This run uses the ASAP7 PDK with modified .lib files. The gates' delay, capacitance and power values were changed, so the results differ from those of the original ASAP7. The other PDK files (.lef, .gds, wire RC) are unchanged.

===== config.mk =====
export PLATFORM = asap7
export DESIGN_NAME = pulse_cmd_sender
export DESIGN_NICKNAME = d
export VERILOG_FILES = /design/src/rtl/pulse_cmd_pkg.sv /design/src/rtl/cmd_timeout_ctr.sv /design/src/rtl/pulse_cmd_sender.sv
export SDC_FILE = /design/constraint.sdc
export NUM_CORES = 1
export LEC_CHECK = 0
export ABC_AREA = 1
export BC_NLDM_LIB_FILES = /design/modified/asap7sc7p5t_AO_RVT_FF_nldm_211120.lib /design/modified/asap7sc7p5t_INVBUF_RVT_FF_nldm_220122.lib /design/modified/asap7sc7p5t_OA_RVT_FF_nldm_211120.lib /design/modified/asap7sc7p5t_SIMPLE_RVT_FF_nldm_211120.lib /design/modified/asap7sc7p5t_SEQ_RVT_FF_nldm_220123.lib
export BUFFER_PORTS_ARGS = -buffer_cell BUFx4_ASAP7_75t_R
export CAP_MARGIN = 5
export CORE_ASPECT_RATIO = 0.7
export CORE_MARGIN = 3
export CORE_UTILIZATION = 60
export CORNER = BC
export DETAILED_ROUTE_END_ITERATION = 8
export GPL_ROUTABILITY_DRIVEN = 0
export PLACE_DENSITY_LB_ADDON = 0.3
export SLEW_MARGIN = 30
export SYNTH_ARGS = -nofsm -noshare
export SYNTH_HDL_FRONTEND = slang
export SYNTH_HIERARCHICAL = 1
export SYNTH_MINIMUM_KEEP_SIZE = 0
export SYNTH_SLANG_ARGS = --single-unit

===== constraint.sdc =====
# times in ps, capacitances in fF
create_clock -name clk -period 1540 [get_ports clk]
set_input_delay 385 -clock clk [delete_from_list [all_inputs] [get_ports clk]]
set_output_delay 385 -clock clk [all_outputs]
set_load 2 [all_outputs]

===== src/rtl/pulse_cmd_pkg.sv =====
// Shared constants, state encoding and byte helpers
// for the pulse-parameter command link.
package pulse_cmd_pkg;

   localparam logic [7:0] CMD_DELAY    = 8'd0;
   localparam logic [7:0] CMD_PERIOD   = 8'd1;
   localparam logic [7:0] CMD_PULSE1   = 8'd2;
   localparam logic [7:0] CMD_PULSE2   = 8'd3;
   localparam logic [7:0] CMD_BLOCK    = 8'd4;
   localparam logic [7:0] CMD_CPMG     = 8'd5;
   localparam logic [7:0] CMD_ATT      = 8'd6;
   localparam logic [7:0] CMD_NUTATION = 8'd7;

   localparam int CMD_NBYTES = 5;

   typedef enum logic [2:0] {
      S_IDLE,
      S_TX_LOAD,
      S_TX_WAIT_HI,
      S_TX_WAIT_LO,
      S_WAIT_RSP,
      S_REPORT
   } state_t;

   // Echo checksum covers only the value bytes, never the control code.
   function automatic logic [7:0] data_csum(input logic [31:0] d);
      return d[7:0] + d[15:8] + d[23:16] + d[31:24];
   endfunction

   function automatic logic [7:0] pick_byte(
      input logic [31:0] d,
      input logic [7:0]  c,
      input logic [2:0]  i
   );
      case (i)
         3'd0:    return d[7:0];
         3'd1:    return d[15:8];
         3'd2:    return d[23:16];
         3'd3:    return d[31:24];
         default: return c;
      endcase
   endfunction

endpackage


===== src/rtl/cmd_timeout_ctr.sv =====
// Down-counter for the echo wait window:
// load, decrement to zero, zero flag.
module cmd_timeout_ctr #(
   parameter int MAX = 2_000_000
) (
   input  logic clk,
   input  logic rst,
   input  logic load,
   input  logic dec,
   output logic zero
);

   localparam int W = $clog2(MAX + 1);

   logic [W-1:0] cnt;

   always_ff @(posedge clk or posedge rst) begin
      if (rst)
         cnt <= '0;
      else if (load)
         cnt <= W'(MAX);
      else if (dec && (cnt != '0))
         cnt <= cnt - 1'b1;
   end

   assign zero = (cnt == '0);

endmodule


===== src/rtl/pulse_cmd_sender.sv =====
// Sends one 5-byte command to the uart and
// waits for the checksum echo from the controller.
module pulse_cmd_sender
   import pulse_cmd_pkg::*;
#(
   parameter int TIMEOUT_CYCLES = 2_000_000
) (
   input  logic        clk,
   input  logic        rst,
   input  logic        cmd_valid,
   output logic        cmd_ready,
   input  logic [7:0]  cmd_ctrl,
   input  logic [31:0] cmd_data,
   output logic        transmit,
   output logic [7:0]  tx_byte,
   input  logic        is_transmitting,
   input  logic        received,
   input  logic [7:0]  rx_byte,
   input  logic        recv_error,
   output logic        busy,
   output logic        done,
   output logic        ack_ok,
   output logic        ack_err,
   output logic        timeout,
   output logic [7:0]  rsp_byte
);

   state_t      state, state_n;
   logic [2:0]  idx_q, idx_n;
   logic [31:0] data_q;
   logic [7:0]  ctrl_q;
   logic [7:0]  exp_q;
   logic        accept;
   logic        tmo_load, tmo_dec, tmo_zero;

   logic        transmit_d, busy_d, done_d;
   logic        ok_d, err_d, to_d;
   logic [7:0]  tx_byte_d, rsp_d;

   assign cmd_ready = (state == S_IDLE);
   assign accept    = cmd_valid && cmd_ready;
   assign tmo_load  = (state == S_TX_WAIT_LO) && (state_n == S_WAIT_RSP);
   assign tmo_dec   = (state == S_WAIT_RSP);

   cmd_timeout_ctr #(
      .MAX (TIMEOUT_CYCLES)
   ) u_tmo (
      .clk  (clk),
      .rst  (rst),
      .load (tmo_load),
      .dec  (tmo_dec),
      .zero (tmo_zero)
   );

   always_ff @(posedge clk or posedge rst) begin
      if (rst) begin
         state    <= S_IDLE;
         idx_q    <= '0;
         data_q   <= '0;
         ctrl_q   <= '0;
         exp_q    <= '0;
         transmit <= 1'b0;
         tx_byte  <= '0;
         busy     <= 1'b0;
         done     <= 1'b0;
         ack_ok   <= 1'b0;
         ack_err  <= 1'b0;
         timeout  <= 1'b0;
         rsp_byte <= '0;
      end else begin
         state    <= state_n;
         idx_q    <= idx_n;
         transmit <= transmit_d;
         tx_byte  <= tx_byte_d;
         busy     <= busy_d;
         done     <= done_d;
         ack_ok   <= ok_d;
         ack_err  <= err_d;
         timeout  <= to_d;
         rsp_byte <= rsp_d;
         if (accept) begin
            data_q <= cmd_data;
            ctrl_q <= cmd_ctrl;
            exp_q  <= data_csum(cmd_data);
         end
      end
   end

   always_comb begin
      state_n = state;
      idx_n   = idx_q;
      unique case (state)
         S_IDLE: begin
            if (cmd_valid) begin
               state_n = S_TX_LOAD;
               idx_n   = '0;
            end
         end
         S_TX_LOAD: begin
            if (transmit)
               state_n = S_TX_WAIT_HI;
         end
         S_TX_WAIT_HI: begin
            if (is_transmitting)
               state_n = S_TX_WAIT_LO;
         end
         S_TX_WAIT_LO: begin
            if (!is_transmitting) begin
               idx_n = idx_q + 3'd1;
               if (idx_q == 3'(CMD_NBYTES - 1))
                  state_n = S_WAIT_RSP;
               else
                  state_n = S_TX_LOAD;
            end
         end
         S_WAIT_RSP: begin
            if (received || recv_error || tmo_zero)
               state_n = S_REPORT;
         end
         S_REPORT: state_n = S_IDLE;
         default:  state_n = S_IDLE;
      endcase
   end

   // Registered outputs are computed one cycle ahead from state_n.
   always_comb begin
      transmit_d = (state_n == S_TX_LOAD) && !is_transmitting;
      tx_byte_d  = tx_byte;
      if (transmit_d) begin
         if (state == S_IDLE)
            tx_byte_d = cmd_data[7:0];
         else
            tx_byte_d = pick_byte(data_q, ctrl_q, idx_n);
      end
      busy_d = (state_n != S_IDLE);
      done_d = (state == S_WAIT_RSP) && (state_n == S_REPORT);
      ok_d   = done_d && received && !recv_error
               && (rx_byte == exp_q);
      err_d  = done_d && (recv_error
               || (received && (rx_byte != exp_q)));
      to_d   = done_d && !received && !recv_error;
      rsp_d  = rsp_byte;
      if ((state == S_WAIT_RSP) && received)
         rsp_d = rx_byte;
   end

endmodule

===== asap7_excerpts/config.mk =====
# Some lines of asap7/config.mk
# The design's config.mk overrides what is set with ?=.
export DONT_USE_CELLS          = *x1p*_ASAP7* *xp*_ASAP7*
export DONT_USE_CELLS          += SDF* ICG*
export MIN_ROUTING_LAYER       ?= M2
export MIN_CLK_ROUTING_LAYER   ?= M4
export MAX_ROUTING_LAYER       ?= M7

===== asap7_excerpts/tech.lef =====
# Some lines of asap7/lef/asap7_tech_1x_201209.lef
LAYER M1
  TYPE ROUTING ;
  DIRECTION VERTICAL ;
  PITCH 0.036 ;
  WIDTH 0.018 ;
END M1
LAYER M2
  TYPE ROUTING ;
  DIRECTION HORIZONTAL ;
  WIDTH 0.018 ;
  PITCH 0.045 0.036 ;
END M2
LAYER M3
  TYPE ROUTING ;
  DIRECTION VERTICAL ;
  PITCH 0.036 ;
  WIDTH 0.018 ;
END M3
LAYER M4
  TYPE ROUTING ;
  DIRECTION HORIZONTAL ;
  PITCH 0.048 ;
  WIDTH 0.024 ;
END M4
LAYER M5
  TYPE ROUTING ;
  DIRECTION VERTICAL ;
  PITCH 0.048 ;
  WIDTH 0.024 ;
END M5
LAYER M6
  TYPE ROUTING ;
  DIRECTION HORIZONTAL ;
  PITCH 0.064 ;
  WIDTH 0.032 ;
END M6
LAYER M7
  TYPE ROUTING ;
  DIRECTION VERTICAL ;
  PITCH 0.064 ;
  WIDTH 0.032 ;
  TYPE ROUTING ;
  DIRECTION VERTICAL ;
END M7
# Some lines of asap7/lef/asap7sc7p5t_28_R_1x_220121a.lef
SITE asap7sc7p5t
  CLASS CORE ;
  SIZE 0.054 BY 0.270 ;
END asap7sc7p5t

===== asap7_excerpts/setRC.tcl =====
# Some lines of asap7/setRC.tcl
# kohm/um and fF/um, for estimates until the routed wires are extracted.
set_layer_rc -layer M2 -resistance 4.62311E-02 -capacitance 1.84542E-01
set_layer_rc -layer M3 -resistance 3.63251E-02 -capacitance 1.53955E-01
set_layer_rc -layer M4 -resistance 2.03083E-02 -capacitance 1.89434E-01
set_layer_rc -layer M5 -resistance 1.93005E-02 -capacitance 1.71593E-01
set_layer_rc -layer M6 -resistance 1.18619E-02 -capacitance 1.76146E-01
set_layer_rc -layer M7 -resistance 1.25311E-02 -capacitance 1.47030E-01
set_wire_rc -signal -resistance 3.23151E-02 -capacitance 1.73323E-01
set_wire_rc -clock -resistance 5.13971E-02 -capacitance 1.44549E-01

===== asap7_excerpts/modified/cells.lib =====
/* Modified .lib (not the original ASAP7 values) */
/* Excerpt of the modified library that the flow read. Cells: for some kinds of gate, the type with
   the most instances after synthesis of the first run. It also covers part of the worst setup path
   after layout of the first run. Delay tables are given for some arcs of that path, cut to the rows
   and columns near its slews and loads. Where several tables fit an arc's edges, the slowest sets
   its delay; tables that set no delay on this path are left out. Further tables are examples, with
   their first few index points only. Units and nominal conditions, the same in each file, are given
   once. Everything else is left out. */
/* /design/modified/asap7sc7p5t_AO_RVT_FF_nldm_211120.lib (modified) */
library (asap7sc7p5t_AO_RVT_FF_nldm_211120) {
  delay_model : table_lookup;
  capacitive_load_unit (1,ff);
  leakage_power_unit : "1pW";
  time_unit : "1ps";
  voltage_unit : "1V";
  nom_voltage : 0.77;
  lu_table_template (delay_template_7x7_x1) {
    variable_1 : input_net_transition;
    variable_2 : total_output_net_capacitance;
  }
  power_lut_template (power_template_7x7_x1) {
    variable_1 : input_transition_time;
    variable_2 : total_output_net_capacitance;
  }
  cell (AO21x1_ASAP7_75t_R) {
    area : 0.08748;
    leakage_power () {
      value : 63.1516;
    }
    pin (Y) {
      direction : output;
      function : "(A1 * A2) + (B)";
      timing () {
        related_pin : "A1";
        timing_sense : positive_unate;
        timing_type : combinational;
        cell_rise (delay_template_7x7_x1) {
          index_1 ("5, 10");
          index_2 ("0.72, 1.44");
          values ( \
            "18.5813, 22.0092", \
            "19.9044, 23.3378" \
          );
        }
      }
      internal_power () {
        related_pin : "B";
        when : "(!A1 * !A2)";
        rise_power (power_template_7x7_x1) {
          index_1 ("5, 10");
          index_2 ("0.72, 1.44");
          values ( \
            "0.115844, 0.121293", \
            "0.110281, 0.114766" \
          );
        }
      }
    }
    pin (A1) {
      direction : input;
      capacitance : 0.78741;
    }
    pin (A2) {
      direction : input;
      capacitance : 0.8054;
    }
    pin (B) {
      direction : input;
      capacitance : 0.805768;
    }
  }
  cell (AOI21x1_ASAP7_75t_R) {
    area : 0.11664;
    pin (Y) {
      direction : output;
      function : "(!A1 * !B) + (!A2 * !B)";
      timing () {
        related_pin : "A2";
        timing_sense : negative_unate;
        timing_type : combinational;
        cell_fall (delay_template_7x7_x1) {
          index_1 ("10, 20, 40");
          index_2 ("2.88, 5.76");
          values ( \
            "17.2937, 26.0149", \
            "20.0949, 29.0935", \
            "24.2699, 34.4617" \
          );
        }
      }
    }
    pin (A1) {
      direction : input;
      capacitance : 1.57453;
    }
    pin (A2) {
      direction : input;
      capacitance : 1.38401;
    }
    pin (B) {
      direction : input;
      capacitance : 1.57686;
    }
  }
}
/* /design/modified/asap7sc7p5t_INVBUF_RVT_FF_nldm_220122.lib (modified) */
library (asap7sc7p5t_INVBUF_RVT_FF_nldm_211120) {
  lu_table_template (delay_template_7x7_x1) {
    variable_1 : input_net_transition;
    variable_2 : total_output_net_capacitance;
  }
  cell (BUFx2_ASAP7_75t_R) {
    area : 0.0729;
    leakage_power () {
      value : 43.4893;
    }
    pin (Y) {
      direction : output;
      function : "A";
    }
    pin (A) {
      direction : input;
      capacitance : 0.611665;
    }
  }
  cell (BUFx4_ASAP7_75t_R) {
    area : 0.10206;
    pin (Y) {
      direction : output;
      function : "A";
      timing () {
        related_pin : "A";
        timing_sense : positive_unate;
        timing_type : combinational;
        cell_fall (delay_template_7x7_x1) {
          index_1 ("5, 10");
          index_2 ("2.88, 5.76");
          values ( \
            "28.9894, 32.914", \
            "31.2929, 35.2895" \
          );
        }
      }
    }
    pin (A) {
      direction : input;
      capacitance : 0.616884;
    }
  }
  cell (INVx1_ASAP7_75t_R) {
    area : 0.04374;
    leakage_power () {
      value : 21.8529;
    }
    pin (Y) {
      direction : output;
      function : "!A";
      timing () {
        related_pin : "A";
        timing_sense : negative_unate;
        timing_type : combinational;
        cell_rise (delay_template_7x7_x1) {
          index_1 ("20, 40");
          index_2 ("1.44, 2.88, 5.76");
          values ( \
            "15.9453, 22.1825, 32.6755", \
            "21.233, 29.5882, 42.2399" \
          );
        }
      }
    }
    pin (A) {
      direction : input;
      capacitance : 1.0119;
    }
  }
}
/* /design/modified/asap7sc7p5t_OA_RVT_FF_nldm_211120.lib (modified) */
library (asap7sc7p5t_OA_RVT_FF_nldm_211120) {
  lu_table_template (delay_template_7x7_x1) {
    variable_1 : input_net_transition;
    variable_2 : total_output_net_capacitance;
  }
  cell (OA21x2_ASAP7_75t_R) {
    area : 0.10206;
    pin (Y) {
      direction : output;
      function : "(A1 * B) + (A2 * B)";
      timing () {
        related_pin : "B";
        timing_sense : positive_unate;
        timing_type : combinational;
        when : "(A1 * !A2)";
        cell_rise (delay_template_7x7_x1) {
          index_1 ("20, 40");
          index_2 ("1.44, 2.88");
          values ( \
            "29.9119, 33.9341", \
            "34.3065, 38.4337" \
          );
        }
      }
    }
    pin (A1) {
      direction : input;
      capacitance : 0.77913;
    }
    pin (A2) {
      direction : input;
      capacitance : 0.817097;
    }
    pin (B) {
      direction : input;
      capacitance : 0.801764;
    }
  }
  cell (OAI21x1_ASAP7_75t_R) {
    area : 0.11664;
    leakage_power () {
      value : 51.2818;
    }
    pin (Y) {
      direction : output;
      function : "(!A1 * !A2) + (!B)";
    }
    pin (A1) {
      direction : input;
      capacitance : 1.5614;
    }
    pin (A2) {
      direction : input;
      capacitance : 1.35944;
    }
    pin (B) {
      direction : input;
      capacitance : 1.7374;
    }
  }
}
/* /design/modified/asap7sc7p5t_SIMPLE_RVT_FF_nldm_211120.lib (modified) */
library (asap7sc7p5t_SIMPLE_RVT_FF_nldm_250407) {
  lu_table_template (delay_template_7x7) {
    variable_1 : input_net_transition;
    variable_2 : total_output_net_capacitance;
  }
  power_lut_template (power_template_7x7) {
    variable_1 : input_transition_time;
    variable_2 : total_output_net_capacitance;
  }
  cell (AND3x1_ASAP7_75t_R) {
    area : 0.08748;
    cell_leakage_power : 27.7274;
    leakage_power () {
      value : 27.7274;
    }
    pin (Y) {
      direction : output;
      function : "(A * B * C)";
      timing () {
        related_pin : "A";
        timing_sense : positive_unate;
        timing_type : combinational;
        cell_rise (delay_template_7x7) {
          index_1 ("5, 10");
          index_2 ("0.72, 1.44, 2.88");
          values ( \
            "22.7688, 26.4694, 32.7882", \
            "24.584, 28.264, 34.573" \
          );
        }
      }
    }
    pin (A) {
      direction : input;
      capacitance : 0.699055;
    }
    pin (B) {
      direction : input;
      capacitance : 0.655318;
    }
    pin (C) {
      direction : input;
      capacitance : 0.690596;
    }
  }
  cell (FAx1_ASAP7_75t_R) {
    area : 0.20412;
    cell_leakage_power : 129.433;
    leakage_power () {
      value : 129.433;
    }
    pin (CON) {
      direction : output;
      function : "(!A * !B) + (!A * !CI) + (!B * !CI)";
      timing () {
        related_pin : "CI";
        timing_sense : negative_unate;
        timing_type : combinational;
        when : "(!A * B)";
        cell_rise (delay_template_7x7) {
          index_1 ("160, 320");
          index_2 ("2.88, 5.76");
          values ( \
            "87.1825, 119.079", \
            "116.102, 157.885" \
          );
        }
      }
    }
    pin (SN) {
      direction : output;
      function : "(A * B * !CI) + (A * !B * CI) + (!A * B * CI) + (!A * !B * !CI)";
    }
    pin (A) {
      direction : input;
      capacitance : 2.6767;
    }
    pin (B) {
      direction : input;
      capacitance : 2.93699;
    }
    pin (CI) {
      direction : input;
      capacitance : 2.16319;
    }
  }
  cell (NAND2x1_ASAP7_75t_R) {
    area : 0.08748;
    cell_leakage_power : 32.13;
    leakage_power () {
      value : 32.13;
    }
    pin (Y) {
      direction : output;
      function : "(!A) + (!B)";
      timing () {
        related_pin : "A";
        timing_sense : negative_unate;
        timing_type : combinational;
        cell_rise (delay_template_7x7) {
          index_1 ("5, 10");
          index_2 ("0.72, 1.44, 2.88");
          values ( \
            "14.0364, 17.6605, 24.7052", \
            "17.0031, 20.6488, 27.7415" \
          );
        }
      }
    }
    pin (A) {
      direction : input;
      capacitance : 1.26241;
    }
    pin (B) {
      direction : input;
      capacitance : 1.26424;
    }
  }
  cell (NOR2x1_ASAP7_75t_R) {
    area : 0.08748;
    cell_leakage_power : 39.4507;
    leakage_power () {
      value : 39.4507;
    }
    pin (Y) {
      direction : output;
      function : "(!A * !B)";
      timing () {
        related_pin : "A";
        timing_sense : negative_unate;
        timing_type : combinational;
        cell_rise (delay_template_7x7) {
          index_1 ("5, 10");
          index_2 ("0.72, 1.44");
          values ( \
            "8.51189, 10.8817", \
            "10.0408, 12.4863" \
          );
        }
      }
      internal_power () {
        related_pin : "B";
        rise_power (power_template_7x7) {
          index_1 ("5, 10, 20");
          index_2 ("0.72, 1.44, 2.88");
          values ( \
            "0.407944, 0.417372, 0.424954", \
            "0.397462, 0.40528, 0.415584", \
            "0.39561, 0.399577, 0.406148" \
          );
        }
      }
    }
    pin (A) {
      direction : input;
      capacitance : 1.48164;
    }
    pin (B) {
      direction : input;
      capacitance : 1.5017;
    }
  }
  cell (OR4x1_ASAP7_75t_R) {
    area : 0.10206;
    cell_leakage_power : 32.7792;
    leakage_power () {
      value : 32.7792;
    }
    pin (Y) {
      direction : output;
      function : "(A) + (B) + (C) + (D)";
      timing () {
        related_pin : "A";
        timing_sense : positive_unate;
        timing_type : combinational;
        cell_rise (delay_template_7x7) {
          index_1 ("5, 10, 20");
          index_2 ("0.72, 1.44, 2.88");
          values ( \
            "15.4057, 18.5866, 24.5521", \
            "17.6069, 20.7916, 26.7745", \
            "20.6412, 23.8894, 29.9233" \
          );
        }
      }
    }
    pin (A) {
      direction : input;
      capacitance : 0.683207;
    }
    pin (B) {
      direction : input;
      capacitance : 0.638191;
    }
    pin (C) {
      direction : input;
      capacitance : 0.636827;
    }
    pin (D) {
      direction : input;
      capacitance : 0.655661;
    }
  }
  cell (TIEHIx1_ASAP7_75t_R) {
    area : 0.04374;
    cell_leakage_power : 0.639986;
    leakage_power () {
      value : 0.639986;
    }
    pin (H) {
      direction : output;
      function : "1";
    }
  }
  cell (XOR2x2_ASAP7_75t_R) {
    area : 0.16038;
    cell_leakage_power : 123.022;
    leakage_power () {
      value : 123.022;
    }
    pin (Y) {
      direction : output;
      function : "(A * !B) + (!A * B)";
      timing () {
        related_pin : "A";
        timing_sense : non_unate;
        timing_type : combinational;
        cell_rise (delay_template_7x7) {
          index_1 ("10, 20, 40");
          index_2 ("1.44, 2.88");
          values ( \
            "30.703, 33.9391", \
            "33.8923, 37.1311", \
            "38.608, 41.8212" \
          );
        }
      }
    }
    pin (A) {
      direction : input;
      capacitance : 1.41407;
    }
    pin (B) {
      direction : input;
      capacitance : 1.53607;
    }
  }
}
/* /design/modified/asap7sc7p5t_SEQ_RVT_FF_nldm_220123.lib (modified) */
library (asap7sc7p5t_SEQ_RVT_FF_nldm_220123) {
  lu_table_template (delay_template_7x7) {
    variable_1 : input_net_transition;
    variable_2 : total_output_net_capacitance;
  }
  power_lut_template (passive_power_template_7x1) {
    variable_1 : input_transition_time;
  }
  cell (DFFASRHQNx1_ASAP7_75t_R) {
    area : 0.37908;
    leakage_power () {
      value : 167.79;
    }
    pin (QN) {
      direction : output;
      function : "IQN";
      timing () {
        related_pin : "CLK";
        timing_sense : non_unate;
        timing_type : rising_edge;
        cell_rise (delay_template_7x7) {
          index_1 ("5, 10");
          index_2 ("0.72, 1.44");
          values ( \
            "65.7601, 72.0469", \
            "68.457, 74.7618" \
          );
        }
      }
    }
    pin (CLK) {
      direction : input;
      capacitance : 0.764791;
      internal_power () {
        when : "(!D * !RESETN * !SETN * !QN)";
        rise_power (passive_power_template_7x1) {
          index_1 ("5, 10, 20");
          values ( \
            "0.19401, 0.191203, 0.188484" \
          );
        }
      }
    }
    pin (D) {
      direction : input;
      capacitance : 0.947612;
    }
    pin (RESETN) {
      direction : input;
      capacitance : 1.22042;
    }
    pin (SETN) {
      direction : input;
      capacitance : 1.76998;
    }
    ff (IQN,IQNN) {
      clear : "!SETN";
      clocked_on : "CLK";
      next_state : "!D";
      preset : "!RESETN";
    }
  }
}

The following results are with the modified .lib, not the original.
---- Use of the excerpt's cells after synthesis of the first run ----
instances and area
  cell              count  total area (µm²)
  NOR2x1            104    9.098
  INVx1             104    4.549
  DFFASRHQNx1       97     36.771
  AO21x1            82     7.173
  AND3x1            49     4.287
  NAND2x1           30     2.624
  AOI21x1           25     2.916
  BUFx2             25     1.822
  XOR2x2            20     3.208
  OAI21x1           16     1.866
  OR4x1             15     1.531
  FAx1              14     2.858
  OA21x2            4      0.408
  TIEHIx1           2      0.087
  other types (19)  98     12.306
  total             685    91.504

---- Worst setup path after layout of the first run, arc by arc ----
Extracted parasitics: loads include the wires, and delays are computed at the effective capacitance, not at the whole load.
start of the path
  path type ............................... in2reg
  arrival at the input port ............... 385.0 ps
arc by arc
  cell     arc      edge in and out  input wire delay (ps)  input slew (ps)  output load (fF)  arc delay (ps)
  BUFx4    A->Y     fall->fall       0.1                    0.2              3.98              28.2
  FAx1     B->CON   fall->rise       0.3                    16.5             1.29              30.4
  FAx1     CON->SN  rise->fall       0.0                    43.6             1.15              23.7
  INVx1    A->Y     fall->rise       0.1                    38.6             2.60              27.3
  FAx1     CI->SN   rise->fall       0.3                    34.4             5.65              137.8
  FAx1     CI->CON  fall->rise       0.4                    162.1            3.25              91.5
  AO21x1   A2->Y    rise->rise       0.2                    119.3            1.76              42.0
  AOI21x1  A2->Y    rise->fall       0.3                    23.4             2.90              20.8
  OAI21x1  A2->Y    fall->rise       0.2                    37.2             0.87              21.2
  OA21x2   B->Y     rise->rise       0.1                    26.0             1.54              31.4
  XOR2x2   A->Y     rise->rise       0.3                    15.6             0.90              31.3
  AO21x1   A1->Y    rise->rise       0.1                    9.0              0.98              20.9
at the end point
  data arrival time ....................... 893.6 ps
  required time ........................... 1597.4 ps
  setup slack ............................. 703.8 ps

The following results are with the modified .lib, not the original.
==> flow_results.xml, run 1 <==
<?xml version="1.0" encoding="UTF-8"?>
<metrics>
  <group name="clock_tree">
    <metric name="clock_slew_at_reported_path_ffs" unit="ps">38</metric>
    <metric name="tritoncts.num_buffers" unit="">9</metric>
    <metric name="numClockSinks" unit="">97</metric>
    <metric name="max-clock-path-buffers" unit="">2</metric>
    <metric name="clockRootBuffer" unit="">BUFx4_ASAP7_75t_R</metric>
    <metric name="cts_setup_buffers" unit="">0</metric>
    <metric name="cts_tree" unit="">done</metric>
    <metric name="worstSkewPairLatency" unit="ps">84</metric>
    <metric name="holdBufCountCts" unit="">0</metric>
    <metric name="clock_tree.htree_level_count" unit="">3</metric>
    <metric name="cts-resized-gates" unit="">0</metric>
  </group>
  <group name="cells_and_area">
    <metric name="synthToLayoutAreaGrowth" unit="%">15.3</metric>
    <metric name="count_of_filler_cells_inserted_in_the_layout" unit="">767</metric>
    <metric name="num-nets-final" unit="">906</metric>
    <metric name="n_antenna_cell" unit="">0</metric>
    <metric name="post_route_cells_drive_above_1_share" unit="%">20.8</metric>
  </group>
  <group name="drt">
    <metric name="detail_route.iter0.violations" unit="">152</metric>
    <metric name="route.vias.total" unit="">6326</metric>
    <metric name="detail_route.drc_violations" unit="">0</metric>
    <metric name="postRouteAntennaNets" unit="">0</metric>
    <metric name="drt_wl_total" unit="um">1970</metric>
    <metric name="wl_per_cell" unit="um">2.15</metric>
    <metric name="route.detailed.vias_per_inst" unit="">6.91</metric>
    <metric name="detailed_router_iteration_count_before_antenna_repair" unit="">4</metric>
  </group>
  <group name="timing">
    <metric name="worst_slew_pin_slew" unit="ps">190</metric>
    <metric name="fmax" unit="GHz">1.20</metric>
    <metric name="setup_viol_count_final" unit="">0</metric>
    <metric name="period_share" unit="%">54.3</metric>
    <metric name="totalNegativeSetupSlack" unit="ps">0</metric>
    <metric name="final.setup.worst_slack" unit="ps">704</metric>
    <metric name="report.final.hold_viol_count" unit="">0</metric>
    <metric name="maxSlewHeadroom" unit="%">40.6</metric>
    <metric name="setup_repair_after_global_routing_missed_its_margin" unit="">no</metric>
    <metric name="report.final.slew_viol_count" unit="">0</metric>
    <metric name="final.setup_skew" unit="ps">6.48</metric>
    <metric name="timing.final.crit_period" unit="ps">836</metric>
  </group>
  <group name="die">
    <metric name="die-area" unit="sq um">339</metric>
    <metric name="die-height" unit="um">16.3</metric>
    <metric name="initial_utilization" unit="%">62.4</metric>
    <metric name="dieWidth" unit="um">20.8</metric>
    <metric name="core_area" unit="sq um">147</metric>
    <metric name="i_o_pin_count" unit="">77</metric>
    <metric name="placement_rows" unit="">37</metric>
  </group>
  <group name="power_and_ir_drop">
    <metric name="power_per_cell_area" unit="nW/um^2">4090</metric>
    <metric name="ir_drop" unit="mV">1.39</metric>
    <metric name="cellLeakagePower" unit="nW">37.9</metric>
    <metric name="power_total" unit="W">0.000432</metric>
  </group>
  <group name="worst_setup_path">
    <metric name="worst-setup-path-type" unit="">in -&gt; reg</metric>
    <metric name="critical_path.top_delay_family" unit="">adder cells</metric>
    <metric name="crit_path_max_incr_delay" unit="ps">138</metric>
    <metric name="worst_ep_arrival_time" unit="ps">894</metric>
    <metric name="timing.critical_path.cells" unit="">BUFx4 -&gt; FAx1 -&gt; INVx1 -&gt; FAx1 -&gt; FAx1 -&gt; AO21x1 -&gt; AOI21x1 -&gt; OAI21x1 -&gt; OA21x2 -&gt; XOR2x2 -&gt; AO21x1</metric>
    <metric name="worstPathBufferInverterCount" unit="">2</metric>
    <metric name="worst_path_max_delay_cell" unit="">FAx1_ASAP7_75t_R</metric>
    <metric name="critical_path_peak_fanout" unit="">3</metric>
    <metric name="cp_data_required_time" unit="ps">1597</metric>
    <metric name="worst_setup_path_start_kind" unit="">primary input</metric>
    <metric name="critPathMostFrequentCell" unit="">FAx1_ASAP7_75t_R</metric>
    <metric name="critPathCaptureType" unit="">flip-flop</metric>
  </group>
  <group name="synthesis">
    <metric name="post-synth-top-area-cell" unit="">DFFASRHQNx1_ASAP7_75t_R</metric>
    <metric name="ys.warnings.count" unit="">33</metric>
    <metric name="syn_area_per_cell" unit="sq um">0.134</metric>
    <metric name="synth_sequential_area_ratio" unit="%">40.2</metric>
    <metric name="synth_seq_cells" unit="">97</metric>
    <metric name="netlist_area" unit="sq um">91.5</metric>
    <metric name="synthTopCellsByCount" unit="">104 x INVx1_ASAP7_75t_R, 104 x NOR2x1_ASAP7_75t_R, 97 x DFFASRHQNx1_ASAP7_75t_R</metric>
    <metric name="ys_types" unit="">33</metric>
    <metric name="synth.top_cells.by_area" unit="">DFFASRHQNx1_ASAP7_75t_R 40%, NOR2x1_ASAP7_75t_R 9.9%, AO21x1_ASAP7_75t_R 7.8%</metric>
    <metric name="syn-instance-count" unit="">685</metric>
    <metric name="post-synth-top-area-fraction" unit="%">40.2</metric>
    <metric name="ys_async_rst_share" unit="%">100</metric>
    <metric name="synth-main-ff-cell" unit="">DFFASRHQNx1_ASAP7_75t_R</metric>
  </group>
  <group name="global_route">
    <metric name="globalRouteOverflowTotal" unit="">0</metric>
    <metric name="grtUsageTotal" unit="%">7.06</metric>
    <metric name="grt_start_max_net_pins" unit="">66</metric>
    <metric name="grt_pass1_vias" unit="">5842</metric>
    <metric name="grt_pass1_wl" unit="um">3090</metric>
  </group>
  <group name="outcome">
    <metric name="result_of_the_run" unit="">finished clean</metric>
  </group>
  <group name="placed_design">
    <metric name="numPortBuffers" unit="">76</metric>
    <metric name="pre_cts_slack" unit="ps">621</metric>
    <metric name="dp.final_hpwl" unit="um">1580</metric>
  </group>
  <group name="flow_run">
    <metric name="maxCapViolations" unit="">0</metric>
  </group>
  <group name="worst_hold_path">
    <metric name="worst_hold_path_type" unit="">reg -&gt; reg</metric>
  </group>
</metrics>
==> cells by family (layout without fill, tap and decap cells) <==
logic type / Yosys count / in the layout / share of synthesized area (%)
fa+ha+maj: 14 / 14 / 3.12
other cells: 2 / 97 / 0.0956
compound gates: 132 / 132 / 14.4
simple gates: 266 / 266 / 28.2
buf+inv: 144 / 205 / 8.78
flops: 97 / 97 / 40.2
xor+xnor: 30 / 30 / 5.26
==> cell usage in the layout (no fill, tap or decap), types with 5 or more instances in the layout <==
cell type,instances
AND3x1_ASAP7_75t_R,49
TIEHIx1_ASAP7_75t_R,97
INVx1_ASAP7_75t_R,102
NOR2x1_ASAP7_75t_R,104
BUFx4_ASAP7_75t_R,85
AND2x2_ASAP7_75t_R,15
AND4x1_ASAP7_75t_R,18
AO21x1_ASAP7_75t_R,82
OR4x1_ASAP7_75t_R,15
NAND2x2_ASAP7_75t_R,10
DFFASRHQNx1_ASAP7_75t_R,97
OAI21x1_ASAP7_75t_R,16
FAx1_ASAP7_75t_R,14
NOR2x2_ASAP7_75t_R,5
AOI21x1_ASAP7_75t_R,25
NAND2x1_ASAP7_75t_R,30
XOR2x2_ASAP7_75t_R,20
XNOR2x2_ASAP7_75t_R,10
NOR3x1_ASAP7_75t_R,12
==> metrics by stage <==
step	instances	cell area, sq um	hold slack [ps]	utilization [%]
after floorplan	780	95.7	75.6	-
after global placement	895	103	77.8	69.9
after detailed placement	897	103	79.2	70.1
after CTS	911	104	77.8	71.1
after global routing	915	105	80.6	71.9
final	915	105	77.9	71.9
==> worst paths after layout <==
| kind | from | to | slack (ps) | depth (start not counted) |
|---|---|---|---|---|
| setup / recovery | cmd_data[10] | exp_q[7]$_DFFE_PP0P_ | 704 | 11 |
| hold / removal | u_tmo/cnt[20]$_DFFE_PP0P_ | u_tmo/cnt[20]$_DFFE_PP0P_ | 78 | 1 |
| setup reg to reg | u_tmo/cnt[0]$_DFFE_PP0P_ | tx_byte[3]$_DFFE_PP0P_ | 956 | 10 |
| hold reg to reg | u_tmo/cnt[20]$_DFFE_PP0P_ | u_tmo/cnt[20]$_DFFE_PP0P_ | 78 | 1 |
| max in group asynchronous | rst | idx_q[1]$_DFF_PP0_ | 1048 | 4 |
| min in group asynchronous | rst | rsp_byte[6]$_DFFE_PP0P_ | 318 | 2 |
==> area by class of cell <==
cell class / instances / area, sq um / share of cell area (%)
repair buffers: 84 / 9.39 / 8.90
clock inverters: 3 / 0.219 / 0.207
tie cells: 97 / 4.24 / 4.02
inverters: 107 / 4.80 / 4.55
clock buffers: 11 / 1.27 / 1.20
flip-flops and latches: 97 / 36.8 / 34.9
multi-input cells: 442 / 46.6 / 44.2
well taps: 74 / 2.16 / 2.05
==> flip-flops by register name (all words and copies together) (netlist names) <==
register   flops
ack_err        1
idx_q          3
state          3
data_q        32
rsp_byte       8
transmit       1
ctrl_q         8
ack_ok         1
timeout        1
tx_byte        8
done           1
exp_q          8
busy           1
u_tmo/cnt     21
==> power by group <==
group          internal (W)  switching (W)
logic             0.0000914       0.000154
clock network     0.0000135      0.0000423
registers         0.0000831      0.0000476
total              0.000188       0.000244
==> per-layer routing <==
layer	vias up	global-route usage, %	routed length [um]
M6	0	0	0
M3	469	11.8	829
M5	0	2.18	91
M7	-	0	0
M1	2365	-	-
M2	3445	16.4	691
M4	47	4.47	359
No activity file was read; power rests on OpenSTA's default activity.
==> inputs of run 2 (changes only) <==
==> constraint.sdc (replaced) <==
# times in ps, capacitances in fF
create_clock -name clk -period 786 [get_ports clk]
set_input_delay 196.5 -clock clk [delete_from_list [all_inputs] [get_ports clk]]
set_output_delay 196.5 -clock clk [all_outputs]
set_load 2 [all_outputs]
The following results are with the modified .lib, not the original.
==> flow_results.xml, run 2 (synthesis results as in run 1) <==
<?xml version="1.0" encoding="UTF-8"?>
<metrics>
  <group name="outcome">
    <metric name="result_of_the_run" unit="">finished clean</metric>
  </group>
  <group name="worst_hold_path">
    <metric name="worst_hold_path.num_cells" unit="">1</metric>
    <metric name="worst_hold_path_type" unit="">reg -&gt; reg</metric>
    <metric name="hold_path_end" unit="">u_tmo/cnt[20]$_DFFE_PP0P_</metric>
    <metric name="hold_path.startpoint" unit="">u_tmo/cnt[20]$_DFFE_PP0P_</metric>
  </group>
  <group name="clock_tree">
    <metric name="tritoncts.num_buffers" unit="">9</metric>
    <metric name="clock_slew_at_reported_path_ffs" unit="ps">39</metric>
    <metric name="cts_tree" unit="">done</metric>
    <metric name="max-clock-path-buffers" unit="">2</metric>
    <metric name="cts_setup_buffers" unit="">0</metric>
    <metric name="cts-resized-gates" unit="">0</metric>
    <metric name="worstSkewPairLatency" unit="ps">85</metric>
    <metric name="clockRootBuffer" unit="">BUFx4_ASAP7_75t_R</metric>
    <metric name="holdBufCountCts" unit="">0</metric>
    <metric name="numClockSinks" unit="">97</metric>
    <metric name="clock_tree.htree_level_count" unit="">3</metric>
  </group>
  <group name="worst_setup_path">
    <metric name="critPathCaptureType" unit="">flip-flop</metric>
    <metric name="critPathMostFrequentCell" unit="">FAx1_ASAP7_75t_R</metric>
    <metric name="worstPathBufferInverterCount" unit="">2</metric>
    <metric name="critical_path.top_delay_family" unit="">adder cells</metric>
    <metric name="worst_ep_arrival_time" unit="ps">716</metric>
    <metric name="worst-setup-path-type" unit="">in -&gt; reg</metric>
    <metric name="cp_data_required_time" unit="ps">845</metric>
    <metric name="timing.critical_path.cells" unit="">BUFx4 -&gt; FAx1 -&gt; INVx1 -&gt; FAx1 -&gt; FAx1 -&gt; AO21x1 -&gt; AOI21x1 -&gt; OAI21x1 -&gt; OA21x2 -&gt; XOR2x2 -&gt; AO21x1</metric>
    <metric name="crit_path_max_incr_delay" unit="ps">139</metric>
    <metric name="reg2reg_depth" unit="">10</metric>
    <metric name="r2r_start" unit="">u_tmo/cnt[0]$_DFFE_PP0P_</metric>
    <metric name="r2r_end" unit="">tx_byte[3]$_DFFE_PP0P_</metric>
    <metric name="critical_path_peak_fanout" unit="">3</metric>
    <metric name="worst_path_max_delay_cell" unit="">FAx1_ASAP7_75t_R</metric>
    <metric name="worst_setup_path_start_kind" unit="">primary input</metric>
    <metric name="rrSetupSlack" unit="ps">199</metric>
  </group>
  <group name="cells_and_area">
    <metric name="layout_top_registers" unit="">data_q (32), u_tmo/cnt (21)</metric>
    <metric name="count_of_filler_cells_inserted_in_the_layout" unit="">748</metric>
    <metric name="multi_input_area" unit="sq um">46.6</metric>
    <metric name="synthToLayoutAreaGrowth" unit="%">15.0</metric>
    <metric name="num-nets-final" unit="">907</metric>
    <metric name="largest_register" unit="">data_q</metric>
    <metric name="largest_reg_flops" unit="">32</metric>
    <metric name="post_route_cells_drive_above_1_share" unit="%">21.0</metric>
    <metric name="mostFrequentLayoutCell" unit="">NOR2x1_ASAP7_75t_R</metric>
    <metric name="layout_common_cells" unit="">104 x NOR2x1_ASAP7_75t_R, 102 x INVx1_ASAP7_75t_R, 97 x DFFASRHQNx1_ASAP7_75t_R, 97 x TIEHIx1_ASAP7_75t_R, 85 x BUFx4_ASAP7_75t_R</metric>
    <metric name="final_standard_cell_count_with_taps_included_and_fillers_excluded" unit="">917</metric>
    <metric name="regArea" unit="sq um">36.8</metric>
    <metric name="n_antenna_cell" unit="">0</metric>
  </group>
  <group name="timing">
    <metric name="totalNegativeSetupSlack" unit="ps">0</metric>
    <metric name="setup_viol_count_final" unit="">0</metric>
    <metric name="report.final.slew_viol_count" unit="">0</metric>
    <metric name="report.final.hold_viol_count" unit="">0</metric>
    <metric name="period_share" unit="%">83.7</metric>
    <metric name="fmax" unit="GHz">1.52</metric>
    <metric name="setup_repair_after_global_routing_missed_its_margin" unit="">no</metric>
    <metric name="worst_slew_pin_slew" unit="ps">230</metric>
    <metric name="final.setup.worst_slack" unit="ps">129</metric>
    <metric name="timing.final.crit_period" unit="ps">657</metric>
    <metric name="maxSlewHeadroom" unit="%">28.1</metric>
    <metric name="final.setup_skew" unit="ps">6.58</metric>
  </group>
  <group name="power_and_ir_drop">
    <metric name="clockPowerShare" unit="%">12.6</metric>
    <metric name="seqPwrFrac" unit="%">30.4</metric>
    <metric name="cellLeakagePower" unit="nW">37.8</metric>
    <metric name="internal-power" unit="W">0.000364</metric>
    <metric name="power_per_cell_area" unit="nW/um^2">8010</metric>
    <metric name="combPwrFrac" unit="%">57.0</metric>
    <metric name="netSwitchingFraction" unit="%">56.8</metric>
    <metric name="switchingPower" unit="W">0.000479</metric>
    <metric name="ir_drop" unit="mV">2.97</metric>
  </group>
  <group name="global_route">
    <metric name="grtUsageTotal" unit="%">7.13</metric>
    <metric name="globalRouteOverflowTotal" unit="">0</metric>
    <metric name="busiest_layer" unit="">M2</metric>
    <metric name="grt_pass1_vias" unit="">5918</metric>
    <metric name="grt_pass1_wl" unit="um">3130</metric>
    <metric name="grt_start_max_net_pins" unit="">66</metric>
    <metric name="grt_util_m2" unit="%">16.8</metric>
    <metric name="groute.layer.m3.usage" unit="%">12.2</metric>
    <metric name="global_route_m4_utilization" unit="%">3.68</metric>
  </group>
  <group name="die">
    <metric name="placement_rows" unit="">37</metric>
    <metric name="i_o_pin_count" unit="">77</metric>
    <metric name="initial_utilization" unit="%">62.4</metric>
    <metric name="die-area" unit="sq um">339</metric>
    <metric name="core_area" unit="sq um">147</metric>
    <metric name="die-height" unit="um">16.3</metric>
    <metric name="dieWidth" unit="um">20.8</metric>
  </group>
  <group name="placed_design">
    <metric name="pre_cts_slack" unit="ps">44.2</metric>
    <metric name="numPortBuffers" unit="">76</metric>
    <metric name="placedCellCount" unit="">900</metric>
    <metric name="dp.final_hpwl" unit="um">1610</metric>
  </group>
  <group name="drt">
    <metric name="route.vias.total" unit="">6550</metric>
    <metric name="detail_route.drc_violations" unit="">0</metric>
    <metric name="detail_route.iter0.violations" unit="">137</metric>
    <metric name="wl_per_cell" unit="um">2.20</metric>
    <metric name="route.detailed.vias_per_inst" unit="">7.14</metric>
    <metric name="drt_wl_total" unit="um">2020</metric>
    <metric name="postRouteAntennaNets" unit="">0</metric>
    <metric name="detailed_router_iteration_count_before_antenna_repair" unit="">4</metric>
  </group>
  <group name="flow_run">
    <metric name="maxCapViolations" unit="">0</metric>
  </group>
</metrics>
## run 2: changes by cell type in the layout (fill, tap and decap cells not counted), sizes merged
cell  change
INV       +1
BUF       +1
## run 2: power by group through the flow
stage	clock [W]	sequential [W]	combinational (W)
after global placement	0	0.000257	0.000469
after detailed placement	0	0.000258	0.000476
after floorplan	0	0.000242	0.000430
after CTS	0.000106	0.000256	0.000477
after global routing	0.000111	0.000261	0.000501
final	0.000106	0.000256	0.000481
## run 2: how the worst max path moves through the flow
stage | from | to | slack [ps] | cells past startpoint
5_1_grt | cmd_data[2] | exp_q[7]$_DFFE_PP0P_ | 122 | 11
6_report | cmd_data[2] | exp_q[7]$_DFFE_PP0P_ | 129 | 11
2_1_floorplan | cmd_data[10] | exp_q[7]$_DFFE_PP0P_ | 127 | 10
3_5_place_dp | cmd_data[2] | exp_q[7]$_DFFE_PP0P_ | 44 | 11
3_3_place_gp | cmd_data[2] | exp_q[7]$_DFFE_PP0P_ | 56 | 11
4_1_cts | cmd_data[2] | exp_q[7]$_DFFE_PP0P_ | 132 | 11
## run 2: layer usage
| layer | up-vias | wire (um) |
|---|---|---|
| M1 | 2369 | - |
| M6 | 0 | 0 |
| M7 | - | 0 |
| M5 | 0 | 87 |
| M2 | 3545 | 682 |
| M4 | 54 | 385 |
| M3 | 582 | 863 |
## run 2: worst reg2reg max path, stage delays in order (launching register included)
cell                     delay (ps)
DFFASRHQNx1_ASAP7_75t_R         118
NAND2x2_ASAP7_75t_R              63
NOR2x2_ASAP7_75t_R               47
NAND2x2_ASAP7_75t_R              49
NOR2x2_ASAP7_75t_R               27
AND3x1_ASAP7_75t_R               27
OA21x2_ASAP7_75t_R               36
OR5x1_ASAP7_75t_R                92
AND2x2_ASAP7_75t_R               71
NAND2x1_ASAP7_75t_R              37
OAI21x1_ASAP7_75t_R              17
## run 2: layout make-up
| class | instances | share of cell area [%] |
|---|---|---|
| multi-input combinational | 442 | 44.3 |
| sequential | 97 | 34.9 |
| clock inverter | 4 | 0.236 |
| inverter | 107 | 4.56 |
| timing repair buffer | 85 | 8.78 |
| clock buffer | 11 | 1.09 |
| tap | 74 | 2.05 |
| tie | 97 | 4.03 |
## run 2: metrics by stage
step                total power, W  cell area, sq um  hold WS [ps]  util [%]
floorplan                 0.000672              95.7          75.6         -
global placement          0.000725               103          77.8      70.0
detailed placement        0.000734               103          80.4      70.3
CTS                       0.000839               105          79.0      71.3
global route              0.000873               105          81.1      71.7
finish                    0.000843               105          78.4      71.7
